## config.mk

```make
export PLATFORM = ihp-sg13g2
export DESIGN_NAME = mac_serial_acc
export DESIGN_NICKNAME = d
export VERILOG_FILES = /design/src/rtl/mac_pkg.sv /design/src/rtl/mac_lane_mult.sv /design/src/rtl/mac_serial_acc.sv
export SDC_FILE = /design/constraint.sdc
export NUM_CORES = 1
export LEC_CHECK = 0
export BUFFER_PORTS_ARGS = -buffer_cell sg13g2_buf_2
export CORE_MARGIN = 25
export CORE_UTILIZATION = 56
export CTS_CLUSTER_DIAMETER = 40
export DETAILED_ROUTE_END_ITERATION = 10
export PLACE_DENSITY = 0.72
export RECOVER_POWER = 50
export SYNTH_ARGS = -nofsm -noshare
export SYNTH_HDL_FRONTEND = slang
export SYNTH_SLANG_ARGS = --single-unit
```

## constraint.sdc

```tcl
create_clock -name clk -period 8.38 [get_ports clk]
set_input_delay 0.838 -clock clk [delete_from_list [all_inputs] [get_ports clk]]
set_output_delay 0.838 -clock clk [all_outputs]
set_load 0.02 [all_outputs]
```

## src/rtl/mac_pkg.sv

```systemverilog
// Shared types and helpers for the lane-serial multiply-accumulate block.
// Helper functions work on fixed maximum widths; callers cast down to their own sizes.
package mac_pkg;

  typedef enum logic [1:0] {
    IDLE = 2'd0,
    MAC  = 2'd1,
    OUT  = 2'd2
  } state_e;

  localparam int MAX_W      = 64;
  localparam int MAX_LANE_W = 32;
  localparam int MAX_BUS_W  = 256;

  // Upper clamp bound for a w-bit accumulator, as a MAX_W-bit pattern.
  function automatic logic [MAX_W-1:0] sat_hi(input int w, input logic sgn);
    if (sgn) return (MAX_W'(1) << (w - 1)) - MAX_W'(1);
    return (MAX_W'(1) << w) - MAX_W'(1);
  endfunction

  // Lower clamp bound, two's-complement sign-extended to MAX_W bits.
  function automatic logic [MAX_W-1:0] sat_lo(input int w, input logic sgn);
    if (sgn) return ~((MAX_W'(1) << (w - 1)) - MAX_W'(1));
    return '0;
  endfunction

  // Lane 0 sits in the most-significant bits of the packed bus.
  function automatic logic [MAX_LANE_W-1:0] lane_extract(
    input logic [MAX_BUS_W-1:0] bus,
    input int                   n_lanes,
    input int                   lw,
    input int                   idx
  );
    logic [MAX_BUS_W-1:0] sh;
    logic [MAX_BUS_W-1:0] mask;
    sh   = bus >> ((n_lanes - 1 - idx) * lw);
    mask = (MAX_BUS_W'(1) << lw) - MAX_BUS_W'(1);
    return MAX_LANE_W'(sh & mask);
  endfunction

endpackage

```

## src/rtl/mac_lane_mult.sv

```systemverilog
// Single-lane multiplier, signed or unsigned by select; the natural place to add a pipeline stage.
module mac_lane_mult #(
  parameter int LANE_WIDTH = 8
) (
  input  logic [LANE_WIDTH-1:0]   a_i,
  input  logic [LANE_WIDTH-1:0]   b_i,
  input  logic                    signed_i,
  output logic [2*LANE_WIDTH-1:0] prod_o
);

  localparam int PROD_W = 2 * LANE_WIDTH;

  logic [PROD_W-1:0] a_w;
  logic [PROD_W-1:0] b_w;

  // Extending to the full product width first makes the truncated product exact in both modes.
  assign a_w    = {{LANE_WIDTH{signed_i & a_i[LANE_WIDTH-1]}}, a_i};
  assign b_w    = {{LANE_WIDTH{signed_i & b_i[LANE_WIDTH-1]}}, b_i};
  assign prod_o = a_w * b_w;

endmodule

```

## src/rtl/mac_serial_acc.sv

```systemverilog
// Lane-serial saturating dot-product accumulator: one lane per cycle, MSB lane first,
// result held on a valid/ready port after the beat flagged last.
module mac_serial_acc
  import mac_pkg::*;
#(
  parameter int NUM_LANES  = 3,
  parameter int LANE_WIDTH = 8,
  parameter int ACC_WIDTH  = 20
) (
  input  logic                            clk,
  input  logic                            rst_n,
  input  logic                            in_valid,
  output logic                            in_ready,
  input  logic [NUM_LANES*LANE_WIDTH-1:0] in_attr,
  input  logic [NUM_LANES*LANE_WIDTH-1:0] in_coeff,
  input  logic                            in_signed,
  input  logic                            in_last,
  output logic                            out_valid,
  input  logic                            out_ready,
  output logic [ACC_WIDTH-1:0]            out_acc,
  output logic                            out_sat
);

  localparam int BUS_W  = NUM_LANES * LANE_WIDTH;
  localparam int PROD_W = 2 * LANE_WIDTH;
  localparam int SUM_W  = ACC_WIDTH + 1;
  localparam int IDX_W  = (NUM_LANES > 1) ? $clog2(NUM_LANES) : 1;

  localparam logic [SUM_W-1:0] HI_S = SUM_W'(sat_hi(ACC_WIDTH, 1'b1));
  localparam logic [SUM_W-1:0] LO_S = SUM_W'(sat_lo(ACC_WIDTH, 1'b1));
  localparam logic [SUM_W-1:0] HI_U = SUM_W'(sat_hi(ACC_WIDTH, 1'b0));

  state_e state_q, state_d;

  logic [BUS_W-1:0]      attr_q, attr_d;
  logic [BUS_W-1:0]      coeff_q, coeff_d;
  logic                  signed_q, signed_d;
  logic                  last_q, last_d;
  logic [IDX_W-1:0]      lane_idx_q, lane_idx_d;
  logic [ACC_WIDTH-1:0]  acc_q, acc_d;
  logic                  sat_q, sat_d;
  logic [ACC_WIDTH-1:0]  out_acc_q, out_acc_d;

  logic                  accept;
  logic                  mac_step;
  logic                  consume;
  logic                  last_lane;
  logic [LANE_WIDTH-1:0] lane_a;
  logic [LANE_WIDTH-1:0] lane_b;
  logic [PROD_W-1:0]     prod;
  logic [SUM_W-1:0]      prod_ext;
  logic [SUM_W-1:0]      acc_ext;
  logic [SUM_W-1:0]      sum;
  logic [ACC_WIDTH-1:0]  acc_next;
  logic                  sat_hit;

  assign last_lane = (lane_idx_q == IDX_W'(NUM_LANES - 1));

  assign lane_a = LANE_WIDTH'(lane_extract(MAX_BUS_W'(attr_q), NUM_LANES, LANE_WIDTH,
                                           int'(lane_idx_q)));
  assign lane_b = LANE_WIDTH'(lane_extract(MAX_BUS_W'(coeff_q), NUM_LANES, LANE_WIDTH,
                                           int'(lane_idx_q)));

  mac_lane_mult #(
    .LANE_WIDTH(LANE_WIDTH)
  ) u_mult (
    .a_i     (lane_a),
    .b_i     (lane_b),
    .signed_i(signed_q),
    .prod_o  (prod)
  );

  // The accumulator is re-interpreted under the current beat's signedness.
  assign prod_ext = {{(SUM_W - PROD_W){signed_q & prod[PROD_W-1]}}, prod};
  assign acc_ext  = {signed_q & acc_q[ACC_WIDTH-1], acc_q};
  assign sum      = acc_ext + prod_ext;

  always_comb begin
    acc_next = sum[ACC_WIDTH-1:0];
    sat_hit  = 1'b0;
    if (signed_q) begin
      if ($signed(sum) > $signed(HI_S)) begin
        acc_next = HI_S[ACC_WIDTH-1:0];
        sat_hit  = 1'b1;
      end else if ($signed(sum) < $signed(LO_S)) begin
        acc_next = LO_S[ACC_WIDTH-1:0];
        sat_hit  = 1'b1;
      end
    end else if (sum > HI_U) begin
      acc_next = HI_U[ACC_WIDTH-1:0];
      sat_hit  = 1'b1;
    end
  end

  // FSM: state register
  always_ff @(posedge clk or negedge rst_n) begin
    if (!rst_n) state_q <= IDLE;
    else        state_q <= state_d;
  end

  // FSM: next state
  always_comb begin
    state_d = state_q;
    unique case (state_q)
      IDLE: if (in_valid)  state_d = MAC;
      MAC:  if (last_lane) state_d = last_q ? OUT : IDLE;
      OUT:  if (out_ready) state_d = IDLE;
      default:             state_d = IDLE;
    endcase
  end

  // FSM: outputs and datapath strobes
  always_comb begin
    in_ready  = 1'b0;
    out_valid = 1'b0;
    accept    = 1'b0;
    mac_step  = 1'b0;
    consume   = 1'b0;
    unique case (state_q)
      IDLE: begin
        in_ready = rst_n;
        accept   = in_valid;
      end
      MAC: mac_step = 1'b1;
      OUT: begin
        out_valid = 1'b1;
        consume   = out_ready;
      end
      default: ;
    endcase
  end

  always_comb begin
    attr_d     = attr_q;
    coeff_d    = coeff_q;
    signed_d   = signed_q;
    last_d     = last_q;
    lane_idx_d = lane_idx_q;
    acc_d      = acc_q;
    sat_d      = sat_q;
    out_acc_d  = out_acc_q;
    if (accept) begin
      attr_d     = in_attr;
      coeff_d    = in_coeff;
      signed_d   = in_signed;
      last_d     = in_last;
      lane_idx_d = '0;
    end
    if (mac_step) begin
      acc_d      = acc_next;
      sat_d      = sat_q | sat_hit;
      lane_idx_d = last_lane ? '0 : lane_idx_q + IDX_W'(1);
      if (last_lane && last_q) out_acc_d = acc_next;
    end
    if (consume) begin
      acc_d = '0;
      sat_d = 1'b0;
    end
  end

  always_ff @(posedge clk or negedge rst_n) begin
    if (!rst_n) begin
      attr_q     <= '0;
      coeff_q    <= '0;
      signed_q   <= 1'b0;
      last_q     <= 1'b0;
      lane_idx_q <= '0;
      acc_q      <= '0;
      sat_q      <= 1'b0;
      out_acc_q  <= '0;
    end else begin
      attr_q     <= attr_d;
      coeff_q    <= coeff_d;
      signed_q   <= signed_d;
      last_q     <= last_d;
      lane_idx_q <= lane_idx_d;
      acc_q      <= acc_d;
      sat_q      <= sat_d;
      out_acc_q  <= out_acc_d;
    end
  end

  assign out_acc = out_acc_q;
  assign out_sat = sat_q;

endmodule

```

==> report_table.html, run 1 <==
<table>
<tr><th>Metric</th><th>Value</th></tr>
<tr><th colspan="2">Drt</th></tr>
<tr><td>Antenna-violating nets left</td><td>0</td></tr>
<tr><td>First-pass DRT Iterations</td><td>5</td></tr>
<tr><td>Number of vias in the routed layout</td><td>10.6k</td></tr>
<tr><td>Remaining routing DRC violations</td><td>0</td></tr>
<tr><td>Post-Route WL</td><td>42.3 mm</td></tr>
<tr><td>Post-DR wirelength/cell</td><td>28.5 µm</td></tr>
<tr><td>Via density</td><td>roughly 7.2</td></tr>
<tr><td>Drt initial violations</td><td>roughly 800</td></tr>
<tr><th colspan="2">STA</th></tr>
<tr><td>Final setup skew</td><td>0.0183 ns</td></tr>
<tr><td>Hold Fails Final Rpt</td><td>0</td></tr>
<tr><td>Fin crit period</td><td>between 6 and 7 ns</td></tr>
<tr><td>Setup violation total in the final timing report</td><td>0</td></tr>
<tr><td>Max-fanout violation count</td><td>1</td></tr>
<tr><td>Setup repair after global routing missed its margin</td><td>false</td></tr>
<tr><td>Highest Clock Rate</td><td>161 MHz</td></tr>
<tr><td>Setup Total Neg Slack</td><td>0 ns</td></tr>
<tr><td>Part of the cycle the worst path needs</td><td>0.741</td></tr>
<tr><td>Worst-case hold slack</td><td>0.287 ns</td></tr>
<tr><td>Remaining max-slew budget at the tightest pin</td><td>0.722</td></tr>
<tr><td>Transition at the pin with the smallest max-transition slack</td><td>0.696 ns</td></tr>
<tr><td>Number of pins exceeding their max-slew limit in the final report</td><td>0</td></tr>
<tr><th colspan="2">Critical path</th></tr>
<tr><td>Critical Path Fanout Max</td><td>8</td></tr>
<tr><td>Register-to-register path setup slack</td><td>2.17 ns</td></tr>
<tr><td>Required time worst endpoint</td><td>8.55 ns</td></tr>
<tr><td>Worst setup path class</td><td>flip-flop to flip-flop</td></tr>
<tr><td>CP arrival</td><td>6.38 ns</td></tr>
<tr><td>Buffer and inverter count on the worst path</td><td>7</td></tr>
<tr><td>Destination of the worst register-to-register timing path</td><td>acc_q[13]$_DFFE_PN0P_</td></tr>
<tr><td>Delay of the slowest cell on the worst path</td><td>0.46 ns</td></tr>
<tr><td>Start of the worst register-to-register path</td><td>lane_idx_q[1]$_DFFE_PN0P_</td></tr>
<tr><td>Worst path most repeated cell</td><td>buf_1</td></tr>
<tr><td>Cell type of the slowest stage on the worst timing path</td><td>nand4_1</td></tr>
<tr><td>Cells on worst reg2reg path</td><td>31</td></tr>
<tr><td>Critical path launch point type</td><td>flip-flop</td></tr>
<tr><td>Launch point of the critical path</td><td>lane_idx_q[1]$_DFFE_PN0P_</td></tr>
<tr><td>Crit end category</td><td>flip-flop</td></tr>
<tr><td>Critical path's top delay family</td><td>compound AO/OA/AOI/OAI gates</td></tr>
<tr><th colspan="2">Die</th></tr>
<tr><td>Initial core utilization</td><td>0.568</td></tr>
<tr><td>Count of boundary I/O pins</td><td>77</td></tr>
<tr><td>Tap Count</td><td>0</td></tr>
<tr><td>Placeable Area</td><td>36000 µm²</td></tr>
<tr><td>Chip Width</td><td>241 µm</td></tr>
<tr><td>Number of placement rows</td><td>50</td></tr>
<tr><td>Full die area</td><td>58100 µm²</td></tr>
<tr><td>Die height</td><td>241 µm</td></tr>
<tr><th colspan="2">Final layout</th></tr>
<tr><td>Total area of sequential cells</td><td>about 4700 µm²</td></tr>
<tr><td>Final layout net count</td><td>1536</td></tr>
<tr><td>Commonest cells after routing, fill and taps aside</td><td>nand2_1, buf_1, o21ai_1</td></tr>
<tr><td>Area added between synthesis and finish</td><td>-2.28%</td></tr>
<tr><td>Commonest non-fill, non-tap cell in the layout</td><td>nand2_1</td></tr>
<tr><td>Area occupied by multi-input gates</td><td>13000 µm²</td></tr>
<tr><td>Fraction of layout cells with a size suffix above 1</td><td>0.0864</td></tr>
<tr><td>Antenna diode instance count</td><td>0</td></tr>
<tr><td>Fillers</td><td>2019</td></tr>
<tr><th colspan="2">CTS</th></tr>
<tr><td>TritonCTS Buffers</td><td>17</td></tr>
<tr><td>Count of H-tree levels built during CTS</td><td>4</td></tr>
<tr><td>Number of gates given a new drive strength after cts</td><td>0</td></tr>
<tr><td>CTS Hold Buffers Added</td><td>0</td></tr>
<tr><td>Post-CTS Setup Inserts</td><td>0</td></tr>
<tr><td>Later-pin clock latency in the skew report</td><td>0.31 ns</td></tr>
<tr><td>Num Clock Sinks</td><td>95</td></tr>
<tr><td>Cell chosen for the clock root</td><td>buf_8</td></tr>
<tr><td>Buffers from clock root to sink, at most</td><td>2</td></tr>
<tr><td>Clock edge transition at the registers on the reported setup and hold paths</td><td>around 0.03 ns</td></tr>
<tr><td>TritonCTS clock tree</td><td>done</td></tr>
<tr><th colspan="2">GRT</th></tr>
<tr><td>Remaining global-route overflow</td><td>0</td></tr>
<tr><td>Via count of the first global-routing pass</td><td>10.2k</td></tr>
<tr><td>Initial antenna violation count</td><td>0</td></tr>
<tr><td>Maximum number of pins on one net before global-route repair</td><td>17</td></tr>
<tr><td>Wire length of the first global-routing pass</td><td>66.3 mm</td></tr>
<tr><td>Overall fraction of global-route tracks in use</td><td>0.0948</td></tr>
<tr><th colspan="2">Min path</th></tr>
<tr><td>Hold crit path type</td><td>flip-flop to flip-flop</td></tr>
<tr><td>Capture endpoint of the worst hold path</td><td>out_acc[13]$_DFFE_PN0P_</td></tr>
<tr><td>Hold path start</td><td>out_acc[13]$_DFFE_PN0P_</td></tr>
<tr><td>Hold-critical path depth</td><td>2</td></tr>
<tr><th colspan="2">Logic synthesis</th></tr>
<tr><td>Seq/Total Area, Yosys</td><td>0.228</td></tr>
<tr><td>Count of distinct cell types in the synthesized netlist</td><td>39</td></tr>
<tr><td>Mean Syn Cell Area</td><td>13.8 µm²</td></tr>
<tr><td>#FFs+latches synth</td><td>95</td></tr>
<tr><td>Number of warnings printed during yosys synthesis</td><td>1</td></tr>
<tr><td>Net count after synthesis</td><td>1541</td></tr>
<tr><td>Total standard cell area after synthesis</td><td>20500 µm²</td></tr>
<tr><td>Mapped Cells</td><td>between 1k and 1.5k</td></tr>
<tr><th colspan="2">Placed design</th></tr>
<tr><td>Routability congestion estimate from global placement</td><td>0.536</td></tr>
<tr><td>Final HPWL from detailed placement</td><td>34.2 mm</td></tr>
<tr><td>IO buf count</td><td>76</td></tr>
<tr><th colspan="2">Run status</th></tr>
<tr><td>Result of the run</td><td>finished with violations</td></tr>
<tr><td>Violations in the final reports</td><td>max-fanout violations</td></tr>
<tr><th colspan="2">Flow run</th></tr>
<tr><td>Number of max-cap violations</td><td>0</td></tr>
</table>
cell type report:
type	count	area share
multi-input cells	1156	0.650
flip-flops and latches	95	0.233
clock inverters	1	0.000272
clock buffers	17	0.0375
inverters	28	0.00772
repair buffers	184	0.0717
worst register-to-register path: cells and delay by family, from the launching register on:
kind            cells  stage delay [ns]
simple gates        9             1.69
mux                 3             0.63
xor+xnor            1             0.26
compound gates     11             1.94
flops               1             0.18
buf+inv             7             1.37
synth_stat cells (all sizes together):
| master | count | area share |
|---|---|---|
| xor2 | 25 | 0.018 |
| or2 | 10 | 0.0044 |
| xnor2 | 100 | 0.071 |
| nor4 | 14 | 0.0090 |
| inv | 28 | 0.0075 |
| nor2 | 108 | 0.039 |
| nor2b | 33 | 0.015 |
| and3 | 12 | 0.0075 |
| or3 | 21 | 0.013 |
| nand2 | 137 | 0.049 |
| and4 | 13 | 0.0092 |
| buf | 208 | 0.13 |
| nor3 | 23 | 0.011 |
| dfrbpq | 95 | 0.23 |
| a21oi | 106 | 0.056 |
| and2 | 28 | 0.012 |
| or4 | 6 | 0.0043 |
| a22oi | 49 | 0.026 |
| o21ai | 125 | 0.055 |
| nand3 | 49 | 0.022 |
| a21o | 53 | 0.033 |
| mux2 | 114 | 0.10 |
| nand2b | 23 | 0.010 |
| nand3b | 6 | 0.0037 |
| nand4 | 41 | 0.022 |
| a221oi | 60 | 0.043 |
logic make-up after synthesis:
group	after synthesis	share of synthesized area
flops	95	0.228
mux	114	0.102
compound gates	393	0.212
buf+inv	236	0.137
simple gates	524	0.232
xor+xnor	125	0.0887
sequential cells by signal, summed over array words and instances, names as in the netlist:
signal and cells:
attr_q 24, coeff_q 24, acc_q 20, out_acc 20, lane_idx_q 2, state_q 2, last_q 1, out_sat 1
signed_q 1
layer usage:
layer,global-route usage,routed length [µm],up-vias
Metal5,0,16,-
Metal3,0.151,18900,449
Metal1,-,-,5272
Metal2,0.234,20800,4903
Metal4,0.00343,2590,6
stage by stage:
stage	instance area (µm²)	util	std cells	setup WS, ns
2_1_floorplan	20500	-	1487	4.19
3_3_place_gp	19300	0.535	1463	2.69
3_5_place_dp	19300	0.535	1463	2.38
4_1_cts	20000	0.556	1481	2.32
5_1_grt	20000	0.555	1481	1.69
6_report	20000	0.555	1481	2.17
worst max path at each step:
stage / end / slack (ns) / cells past startpoint
2_1_floorplan: out_acc[10]$_DFFE_PN0P_ / 4.19 / 36
3_3_place_gp: acc_q[7]$_DFFE_PN0P_ / 2.69 / 32
3_5_place_dp: out_acc[8]$_DFFE_PN0P_ / 2.38 / 33
4_1_cts: acc_q[7]$_DFFE_PN0P_ / 2.32 / 33
5_1_grt: acc_q[13]$_DFFE_PN0P_ / 1.69 / 31
6_report: acc_q[13]$_DFFE_PN0P_ / 2.17 / 31
Power of run 1 is left out: the tool's default activity adds up to more than one toggle a clock period on the data nets, which glitch-free logic cannot reach.
==> inputs of run 2 (changes only) <==
ABC_AREA = 1   (was default)
PLACE_DENSITY = 0.77   (was 0.72)
clock period = 5.5 ns   (was 8.38 ns; I/O delays follow)
==> report_table.html, run 2 <==
<table>
<tr><th>Metric</th><th>Value</th></tr>
<tr><th colspan="2">Run status</th></tr>
<tr><td>Result of the run</td><td>finished with violations</td></tr>
<tr><td>Violations in the final reports</td><td>max-fanout violations</td></tr>
<tr><th colspan="2">Die</th></tr>
<tr><td>Placeable Area</td><td>25800 µm² (-28%)</td></tr>
<tr><td>Number of placement rows</td><td>42 (-16%)</td></tr>
<tr><td>Initial core utilization</td><td>0.579 (+0.0111)</td></tr>
<tr><td>Tap Count</td><td>0 (unchanged)</td></tr>
<tr><td>Count of boundary I/O pins</td><td>77 (unchanged)</td></tr>
<tr><td>Chip Width</td><td>213 µm (-11%)</td></tr>
<tr><td>Die height</td><td>213 µm (-11%)</td></tr>
<tr><td>Full die area</td><td>45600 µm² (-22%)</td></tr>
<tr><th colspan="2">Logic synthesis</th></tr>
<tr><td>Total standard cell area after synthesis</td><td>15000 µm² (-27%)</td></tr>
<tr><td>Prevailing post-synth register cell</td><td>dfrbpq_1</td></tr>
<tr><td>Count of distinct cell types in the synthesized netlist</td><td>33 (-15%)</td></tr>
<tr><td>Mapped Cells</td><td>1136 (-24%)</td></tr>
<tr><td>Seq/Total Area, Yosys</td><td>0.311 (+0.0836)</td></tr>
<tr><td>Cell with the most instances after synthesis</td><td>nand2_1</td></tr>
<tr><td>Net count after synthesis</td><td>1190 (-23%)</td></tr>
<tr><td>Number of warnings printed during yosys synthesis</td><td>1 (unchanged)</td></tr>
<tr><td>Share of the synthesized area in the top cell type</td><td>0.311 (+0.0836)</td></tr>
<tr><td>Mean Syn Cell Area</td><td>13.2 µm² (-4.3%)</td></tr>
<tr><td>#FFs+latches synth</td><td>95 (unchanged)</td></tr>
<tr><td>Cell type contributing the most total cell area after synthesis</td><td>dfrbpq_1</td></tr>
<tr><td>Cell types occupying the most area after synthesis</td><td>dfrbpq_1, nand2_1, xnor2_1</td></tr>
<tr><td>Synth cell count leaders</td><td>nand2_1, nand3_1, xnor2_1, dfrbpq_1, nor2_1</td></tr>
<tr><th colspan="2">STA</th></tr>
<tr><td>Hold Fails Final Rpt</td><td>0 (unchanged)</td></tr>
<tr><td>Number of pins exceeding their max-slew limit in the final report</td><td>0 (unchanged)</td></tr>
<tr><td>Setup violation total in the final timing report</td><td>0 (unchanged)</td></tr>
<tr><td>Remaining max-slew budget at the tightest pin</td><td>0.852 (+0.130)</td></tr>
<tr><td>Fin crit period</td><td>4.89 ns (-1.32 ns)</td></tr>
<tr><td>Final setup skew</td><td>0.0114 ns (-0.00688 ns)</td></tr>
<tr><td>Highest Clock Rate</td><td>205 MHz (+27%)</td></tr>
<tr><td>Transition at the pin with the smallest max-transition slack</td><td>0.370 ns (-0.326 ns)</td></tr>
<tr><td>Setup repair after global routing missed its margin</td><td>false</td></tr>
<tr><td>Max-fanout violation count</td><td>1 (unchanged)</td></tr>
<tr><td>Setup Total Neg Slack</td><td>0 ns (unchanged)</td></tr>
<tr><td>Part of the cycle the worst path needs</td><td>0.889 (+0.148)</td></tr>
<tr><th colspan="2">Critical path</th></tr>
<tr><td>CP arrival</td><td>5.07 ns (-1.31 ns)</td></tr>
<tr><td>Start of the worst register-to-register path</td><td>lane_idx_q[1]$_DFFE_PN0P_</td></tr>
<tr><td>Register-to-register path setup slack</td><td>0.61 ns (-1.56 ns)</td></tr>
<tr><td>Critical Path Fanout Max</td><td>8 (unchanged)</td></tr>
<tr><td>Worst setup path class</td><td>flip-flop to flip-flop</td></tr>
<tr><td>Critical path launch point type</td><td>flip-flop</td></tr>
<tr><td>Destination of the worst register-to-register timing path</td><td>out_acc[13]$_DFFE_PN0P_</td></tr>
<tr><td>Cell type of the slowest stage on the worst timing path</td><td>dfrbpq_1</td></tr>
<tr><td>Cells on worst reg2reg path</td><td>42 (+35%)</td></tr>
<tr><td>Required time worst endpoint</td><td>5.68 ns (-2.87 ns)</td></tr>
<tr><td>Crit end category</td><td>flip-flop</td></tr>
<tr><td>Critical path's top delay family</td><td>simple AND/OR/NAND/NOR gates</td></tr>
<tr><td>Buffer and inverter count on the worst path</td><td>8 (+1)</td></tr>
<tr><td>Delay of the slowest cell on the worst path</td><td>0.23 ns (-0.23 ns)</td></tr>
<tr><th colspan="2">CTS</th></tr>
<tr><td>Num Clock Sinks</td><td>95 (unchanged)</td></tr>
<tr><td>Cell chosen for the clock root</td><td>buf_8</td></tr>
<tr><td>Count of H-tree levels built during CTS</td><td>4 (unchanged)</td></tr>
<tr><td>TritonCTS clock tree</td><td>done</td></tr>
<tr><td>Later-pin clock latency in the skew report</td><td>0.30 ns (about the same)</td></tr>
<tr><td>TritonCTS Buffers</td><td>17 (unchanged)</td></tr>
<tr><td>Clock edge transition at the registers on the reported setup and hold paths</td><td>0.03 ns (about the same)</td></tr>
<tr><td>CTS Hold Buffers Added</td><td>0 (unchanged)</td></tr>
<tr><td>Buffers from clock root to sink, at most</td><td>2 (unchanged)</td></tr>
<tr><th colspan="2">Final layout</th></tr>
<tr><td>Commonest cells after routing, fill and taps aside</td><td>nand2_1, nand3_1, xnor2_1</td></tr>
<tr><td>Post-route insts no fill</td><td>1245 (-16%)</td></tr>
<tr><td>Commonest non-fill, non-tap cell in the layout</td><td>nand2_1</td></tr>
<tr><td>Registers with the most flip-flops</td><td>attr_q x24, coeff_q x24</td></tr>
<tr><td>Area added between synthesis and finish</td><td>7.86%</td></tr>
<tr><td>Fraction of layout cells with a size suffix above 1</td><td>0.145 (+0.0582)</td></tr>
<tr><td>Final layout net count</td><td>1300 (-15%)</td></tr>
<tr><td>Antenna diode instance count</td><td>0 (unchanged)</td></tr>
<tr><td>Cell area after layout</td><td>16100 µm² (-19%)</td></tr>
<tr><th colspan="2">Placed design</th></tr>
<tr><td>Final HPWL from detailed placement</td><td>21.5 mm (-37%)</td></tr>
<tr><td>Routability congestion estimate from global placement</td><td>0.516 (-3.8%)</td></tr>
<tr><td>IO buf count</td><td>76 (unchanged)</td></tr>
<tr><td>Total placed cells including tap cells</td><td>1221 (-17%)</td></tr>
<tr><td>Total cell area at the placement stage</td><td>15400 µm² (-20%)</td></tr>
<tr><th colspan="2">Drt</th></tr>
<tr><td>Drt initial violations</td><td>342 (-57%)</td></tr>
<tr><td>Highest routed metal layer</td><td>Metal5</td></tr>
<tr><td>First-pass DRT Iterations</td><td>5 (unchanged)</td></tr>
<tr><td>Wire length on Metal2</td><td>14.2 mm (-32%)</td></tr>
<tr><td>Remaining routing DRC violations</td><td>0 (unchanged)</td></tr>
<tr><td>Metal4 WL post-DR</td><td>524 µm (-80%)</td></tr>
<tr><td>Antenna-violating nets left</td><td>0 (unchanged)</td></tr>
<tr><td>Wire length on Metal3</td><td>11.2 mm (-41%)</td></tr>
<tr><td>Via density</td><td>5.74 (-20%)</td></tr>
<tr><td>Number of vias in the routed layout</td><td>7145 (-33%)</td></tr>
<tr><td>Post-DR wirelength/cell</td><td>20.8 µm (-27%)</td></tr>
<tr><td>Post-Route WL</td><td>25.8 mm (-39%)</td></tr>
<tr><th colspan="2">Flow run</th></tr>
<tr><td>Number of max-cap violations</td><td>0 (unchanged)</td></tr>
<tr><th colspan="2">GRT</th></tr>
<tr><td>Remaining global-route overflow</td><td>0 (unchanged)</td></tr>
<tr><td>Maximum number of pins on one net before global-route repair</td><td>17 (unchanged)</td></tr>
<tr><td>Wire length of the first global-routing pass</td><td>42.2 mm (-36%)</td></tr>
<tr><td>Overall fraction of global-route tracks in use</td><td>0.0775 (-0.0173)</td></tr>
<tr><td>Via count of the first global-routing pass</td><td>7088 (-31%)</td></tr>
<tr><td>Initial antenna violation count</td><td>0 (unchanged)</td></tr>
<tr><th colspan="2">Min path</th></tr>
<tr><td>Hold-critical path depth</td><td>2 (unchanged)</td></tr>
<tr><td>Hold crit path type</td><td>flip-flop to flip-flop</td></tr>
<tr><td>Hold path start</td><td>out_acc[6]$_DFFE_PN0P_</td></tr>
<tr><td>Capture endpoint of the worst hold path</td><td>out_acc[6]$_DFFE_PN0P_</td></tr>
</table>
run 2: cell count changes after synthesis, sizes merged, moves of 20 or more:
cell,change
nand2,+171
buf,-166
o21ai,-103
nand3,+69
inv,+68
mux2,-66
a221oi,-59
a21oi,-54
a22oi,-46
a21o,-40
nand4,-39
or3,-21
nor3,-20
run 2: area by class of cell:
class,instances,area [µm²]
Fill cell,1391,9700
Multi-Input combinational cell,903,9100
Sequential cell,95,4650
Timing Repair Buffer,133,1070
Clock buffer,17,749
Inverter,96,557
Clock inverter,1,5.44
run 2: repair_timing:
action,in CTS,in global routing
hold endpoints to repair,0,0
setup buffers,0,6
gates resized for setup,0,2
setup endpoints to repair,0,37
run 2: worst max-delay path by stage:
stage,startpoint,to,cells past startpoint
5_1_grt,lane_idx_q[1]$_DFFE_PN0P_,out_acc[13]$_DFFE_PN0P_,42
3_3_place_gp,lane_idx_q[0]$_DFFE_PN0P_,out_acc[12]$_DFFE_PN0P_,38
3_5_place_dp,lane_idx_q[1]$_DFFE_PN0P_,out_acc[13]$_DFFE_PN0P_,38
2_1_floorplan,lane_idx_q[1]$_DFFE_PN0P_,out_acc[11]$_DFFE_PN0P_,40
4_1_cts,lane_idx_q[1]$_DFFE_PN0P_,out_acc[13]$_DFFE_PN0P_,38
6_report,lane_idx_q[1]$_DFFE_PN0P_,out_acc[13]$_DFFE_PN0P_,42
run 2: kinds of logic (layout without fill, tap and decap cells):
logic type,after synthesis,in the layout,synth area share
flops,95,95,0.311
xor+xnor,146,146,0.142
compound gates,91,91,0.0602
simple gates,618,618,0.348
mux,48,48,0.0582
buf+inv,138,247,0.0805
run 2: worst register-to-register path, delay by kind of cell (launching register included):
family	cells	stage delay, ns
xor+xnor	4	0.61
compound gates	3	0.43
buf+inv	8	1.11
simple gates	27	2.38
flops	1	0.23
run 2: layer usage:
metal   global-route usage  vias to the layer above
Metal1                   -                     3889
Metal2               0.194                     3153
Metal3               0.123                      101
Metal4                   0                        2
Metal5                   0                        -
run 2: metrics by stage:
step,setup slack (ns),hold slack (ns),util
after global routing,0.0379,0.305,0.625
final,0.613,0.292,0.625
after detailed placement,0.423,0.285,0.595
after global placement,0.633,0.282,0.595
after floorplan,1.67,0.271,-
after CTS,0.390,0.294,0.624
Power of run 2 is left out for the same reason.
==> inputs of run 3 (changes only) <==
CORE_ASPECT_RATIO = 0.8   (was default)
==> report_table.html, run 3 (synthesis results as in run 2) <==
<table>
<tr><th>Metric</th><th>Value</th></tr>
<tr><th colspan="2">Drt</th></tr>
<tr><td>Drt initial violations</td><td>359 (+5.0%)</td></tr>
<tr><td>Wire length on Metal2</td><td>14.3 mm (+0.96%)</td></tr>
<tr><td>Post-Route WL</td><td>26.9 mm (+4.2%)</td></tr>
<tr><td>First-pass DRT Iterations</td><td>5 (unchanged)</td></tr>
<tr><td>Via density</td><td>5.76 (+0.34%)</td></tr>
<tr><td>Remaining routing DRC violations</td><td>0 (unchanged)</td></tr>
<tr><td>Wire length on Metal3</td><td>12.0 mm (+7.8%)</td></tr>
<tr><td>Metal4 WL post-DR</td><td>581 µm (+11%)</td></tr>
<tr><td>Post-DR wirelength/cell</td><td>21.6 µm (+4.2%)</td></tr>
<tr><td>Number of vias in the routed layout</td><td>7169 (+0.34%)</td></tr>
<tr><td>Antenna-violating nets left</td><td>0 (unchanged)</td></tr>
<tr><th colspan="2">Critical path</th></tr>
<tr><td>Cell type of the slowest stage on the worst timing path</td><td>dfrbpq_1</td></tr>
<tr><td>Worst path most repeated cell</td><td>nand2_2</td></tr>
<tr><td>Critical path's top delay family</td><td>simple AND/OR/NAND/NOR gates</td></tr>
<tr><td>Required time worst endpoint</td><td>5.68 ns (about the same)</td></tr>
<tr><td>Critical Path Fanout Max</td><td>8 (unchanged)</td></tr>
<tr><td>Worst setup path class</td><td>flip-flop to flip-flop</td></tr>
<tr><td>Crit end category</td><td>flip-flop</td></tr>
<tr><td>Delay of the slowest cell on the worst path</td><td>0.25 ns (+0.02 ns)</td></tr>
<tr><td>Buffer and inverter count on the worst path</td><td>6 (-2)</td></tr>
<tr><td>CP arrival</td><td>5.11 ns (+0.04 ns)</td></tr>
<tr><td>Critical path launch point type</td><td>flip-flop</td></tr>
<tr><th colspan="2">CTS</th></tr>
<tr><td>Count of H-tree levels built during CTS</td><td>4 (unchanged)</td></tr>
<tr><td>TritonCTS Buffers</td><td>17 (unchanged)</td></tr>
<tr><td>Cell chosen for the clock root</td><td>buf_8</td></tr>
<tr><td>Buffers from clock root to sink, at most</td><td>2 (unchanged)</td></tr>
<tr><td>TritonCTS clock tree</td><td>done</td></tr>
<tr><td>Later-pin clock latency in the skew report</td><td>0.31 ns (about the same)</td></tr>
<tr><td>Clock edge transition at the registers on the reported setup and hold paths</td><td>0.03 ns (about the same)</td></tr>
<tr><td>CTS Hold Buffers Added</td><td>0 (unchanged)</td></tr>
<tr><td>Num Clock Sinks</td><td>95 (unchanged)</td></tr>
<tr><th colspan="2">Placed design</th></tr>
<tr><td>Final HPWL from detailed placement</td><td>22.1 mm (+3.0%)</td></tr>
<tr><td>IO buf count</td><td>76 (unchanged)</td></tr>
<tr><td>Routability congestion estimate from global placement</td><td>0.505 (-2.1%)</td></tr>
<tr><td>Total cell area at the placement stage</td><td>15400 µm² (+0.11%)</td></tr>
<tr><td>Placement-stage worst setup slack</td><td>0.543 ns (+0.120 ns)</td></tr>
<tr><th colspan="2">Final layout</th></tr>
<tr><td>Commonest cells after routing, fill and taps aside</td><td>nand2_1, nand3_1, xnor2_1</td></tr>
<tr><td>Cell area after layout</td><td>16100 µm² (about the same)</td></tr>
<tr><td>Total area of sequential cells</td><td>4650 µm² (unchanged)</td></tr>
<tr><td>Fraction of layout cells with a size suffix above 1</td><td>0.145 (+0.000803)</td></tr>
<tr><td>Final layout net count</td><td>1300 (unchanged)</td></tr>
<tr><td>Commonest non-fill, non-tap cell in the layout</td><td>nand2_1</td></tr>
<tr><td>Registers with the most flip-flops</td><td>attr_q x24, coeff_q x24</td></tr>
<tr><td>Antenna diode instance count</td><td>0 (unchanged)</td></tr>
<tr><td>Fillers</td><td>1421 (+2.2%)</td></tr>
<tr><td>Area occupied by multi-input gates</td><td>9100 µm² (unchanged)</td></tr>
<tr><td>Area added between synthesis and finish</td><td>7.94% (about the same)</td></tr>
<tr><th colspan="2">GRT</th></tr>
<tr><td>Initial antenna violation count</td><td>0 (unchanged)</td></tr>
<tr><td>Via count of the first global-routing pass</td><td>7414 (+4.6%)</td></tr>
<tr><td>Remaining global-route overflow</td><td>0 (unchanged)</td></tr>
<tr><td>Overall fraction of global-route tracks in use</td><td>0.0795 (+0.00200)</td></tr>
<tr><td>Wire length of the first global-routing pass</td><td>44.0 mm (+4.3%)</td></tr>
<tr><td>Maximum number of pins on one net before global-route repair</td><td>17 (unchanged)</td></tr>
<tr><th colspan="2">STA</th></tr>
<tr><td>Highest Clock Rate</td><td>203 MHz (-0.83%)</td></tr>
<tr><td>Transition at the pin with the smallest max-transition slack</td><td>0.415 ns (+0.0449 ns)</td></tr>
<tr><td>Max-fanout violation count</td><td>1 (unchanged)</td></tr>
<tr><td>Setup violation total in the final timing report</td><td>0 (unchanged)</td></tr>
<tr><td>Hold Fails Final Rpt</td><td>0 (unchanged)</td></tr>
<tr><td>Number of pins exceeding their max-slew limit in the final report</td><td>0 (unchanged)</td></tr>
<tr><td>Slack of the critical path</td><td>0.572 ns (-0.0410 ns)</td></tr>
<tr><td>Part of the cycle the worst path needs</td><td>0.896 (+0.00745)</td></tr>
<tr><td>Fin crit period</td><td>4.93 ns (+0.0410 ns)</td></tr>
<tr><td>Setup repair after global routing missed its margin</td><td>false</td></tr>
<tr><td>Final setup skew</td><td>0.0188 ns (+0.00742 ns)</td></tr>
<tr><td>Remaining max-slew budget at the tightest pin</td><td>0.834 (-0.0179)</td></tr>
<tr><td>Setup Total Neg Slack</td><td>0 ns (unchanged)</td></tr>
<tr><th colspan="2">Die</th></tr>
<tr><td>Die height</td><td>196 µm (-8.1%)</td></tr>
<tr><td>Tap Count</td><td>0 (unchanged)</td></tr>
<tr><td>Number of placement rows</td><td>38 (-9.5%)</td></tr>
<tr><td>Count of boundary I/O pins</td><td>77 (unchanged)</td></tr>
<tr><td>Chip Width</td><td>233 µm (+9.0%)</td></tr>
<tr><td>Full die area</td><td>45700 µm² (+0.22%)</td></tr>
<tr><td>Placeable Area</td><td>26100 µm² (+1.2%)</td></tr>
<tr><td>Initial core utilization</td><td>0.572 (-0.00659)</td></tr>
<tr><th colspan="2">Flow run</th></tr>
<tr><td>Number of max-cap violations</td><td>0 (unchanged)</td></tr>
<tr><th colspan="2">Min path</th></tr>
<tr><td>Hold crit path type</td><td>flip-flop to flip-flop</td></tr>
<tr><th colspan="2">Run status</th></tr>
<tr><td>Violations in the final reports</td><td>max-fanout violations</td></tr>
<tr><td>Result of the run</td><td>finished with violations</td></tr>
</table>
## run 3: cell count changes in the layout (fill, tap and decap cells not counted)
cell,previous run,this run
buf_2,57,56
buf_1,76,75
buf_4,0,2
## run 3: cell type report
cell class	instances	share of cell area
Clock buffer	17	0.0464
Inverter	96	0.0345
Sequential cell	95	0.288
Multi-Input combinational cell	903	0.564
Clock inverter	1	0.000337
Timing Repair Buffer	133	0.0670
## run 3: path summary, 6_finish.rpt
| check | start | to | slack [ns] | cells past startpoint |
|---|---|---|---|---|
| max | lane_idx_q[1]$_DFFE_PN0P_ | out_sat$_DFFE_PN0P_ | 0.57 | 43 |
| min | out_acc[10]$_DFFE_PN0P_ | out_acc[10]$_DFFE_PN0P_ | 0.29 | 2 |
| max reg2reg | lane_idx_q[1]$_DFFE_PN0P_ | out_sat$_DFFE_PN0P_ | 0.57 | 43 |
| min reg2reg | out_acc[10]$_DFFE_PN0P_ | out_acc[10]$_DFFE_PN0P_ | 0.29 | 2 |
| max in group asynchronous | rst_n | attr_q[0]$_DFFE_PN0P_ | 4.20 | 4 |
| min in group asynchronous | rst_n | out_acc[9]$_DFFE_PN0P_ | 0.51 | 1 |
## run 3: timing repair
action,CTS,global route
gates resized for setup,0,1
setup buffers,0,4
endpoints found under the setup margin,0,31
## run 3: stage by stage
step / std cells / util / hold WS, ns
finish: 1245 / 0.618 / 0.292
CTS: 1241 / 0.618 / 0.296
detailed placement: 1223 / 0.589 / 0.283
global placement: 1223 / 0.589 / 0.283
floorplan: 1136 / - / 0.271
global route: 1245 / 0.618 / 0.311
## run 3: routing by layer
| metal | part of all wire | global-route usage |
|---|---|---|
| Metal2 | 0.53 | 0.195 |
| Metal4 | 0.022 | 0.0000950 |
| Metal5 | 0.00052 | 0 |
| Metal3 | 0.45 | 0.130 |
## run 3: worst register-to-register path, delay by kind of cell, from the launching register on
| kind | cells | stage delay (ns) |
|---|---|---|
| DFF | 1 | 0.25 |
| and+or+nand+nor | 24 | 1.84 |
| buffers and inverters | 6 | 0.91 |
| AOI/OAI and AO/OA | 7 | 0.87 |
| xor gates and xnor gates | 6 | 0.91 |
Power of run 3 is left out for the same reason.
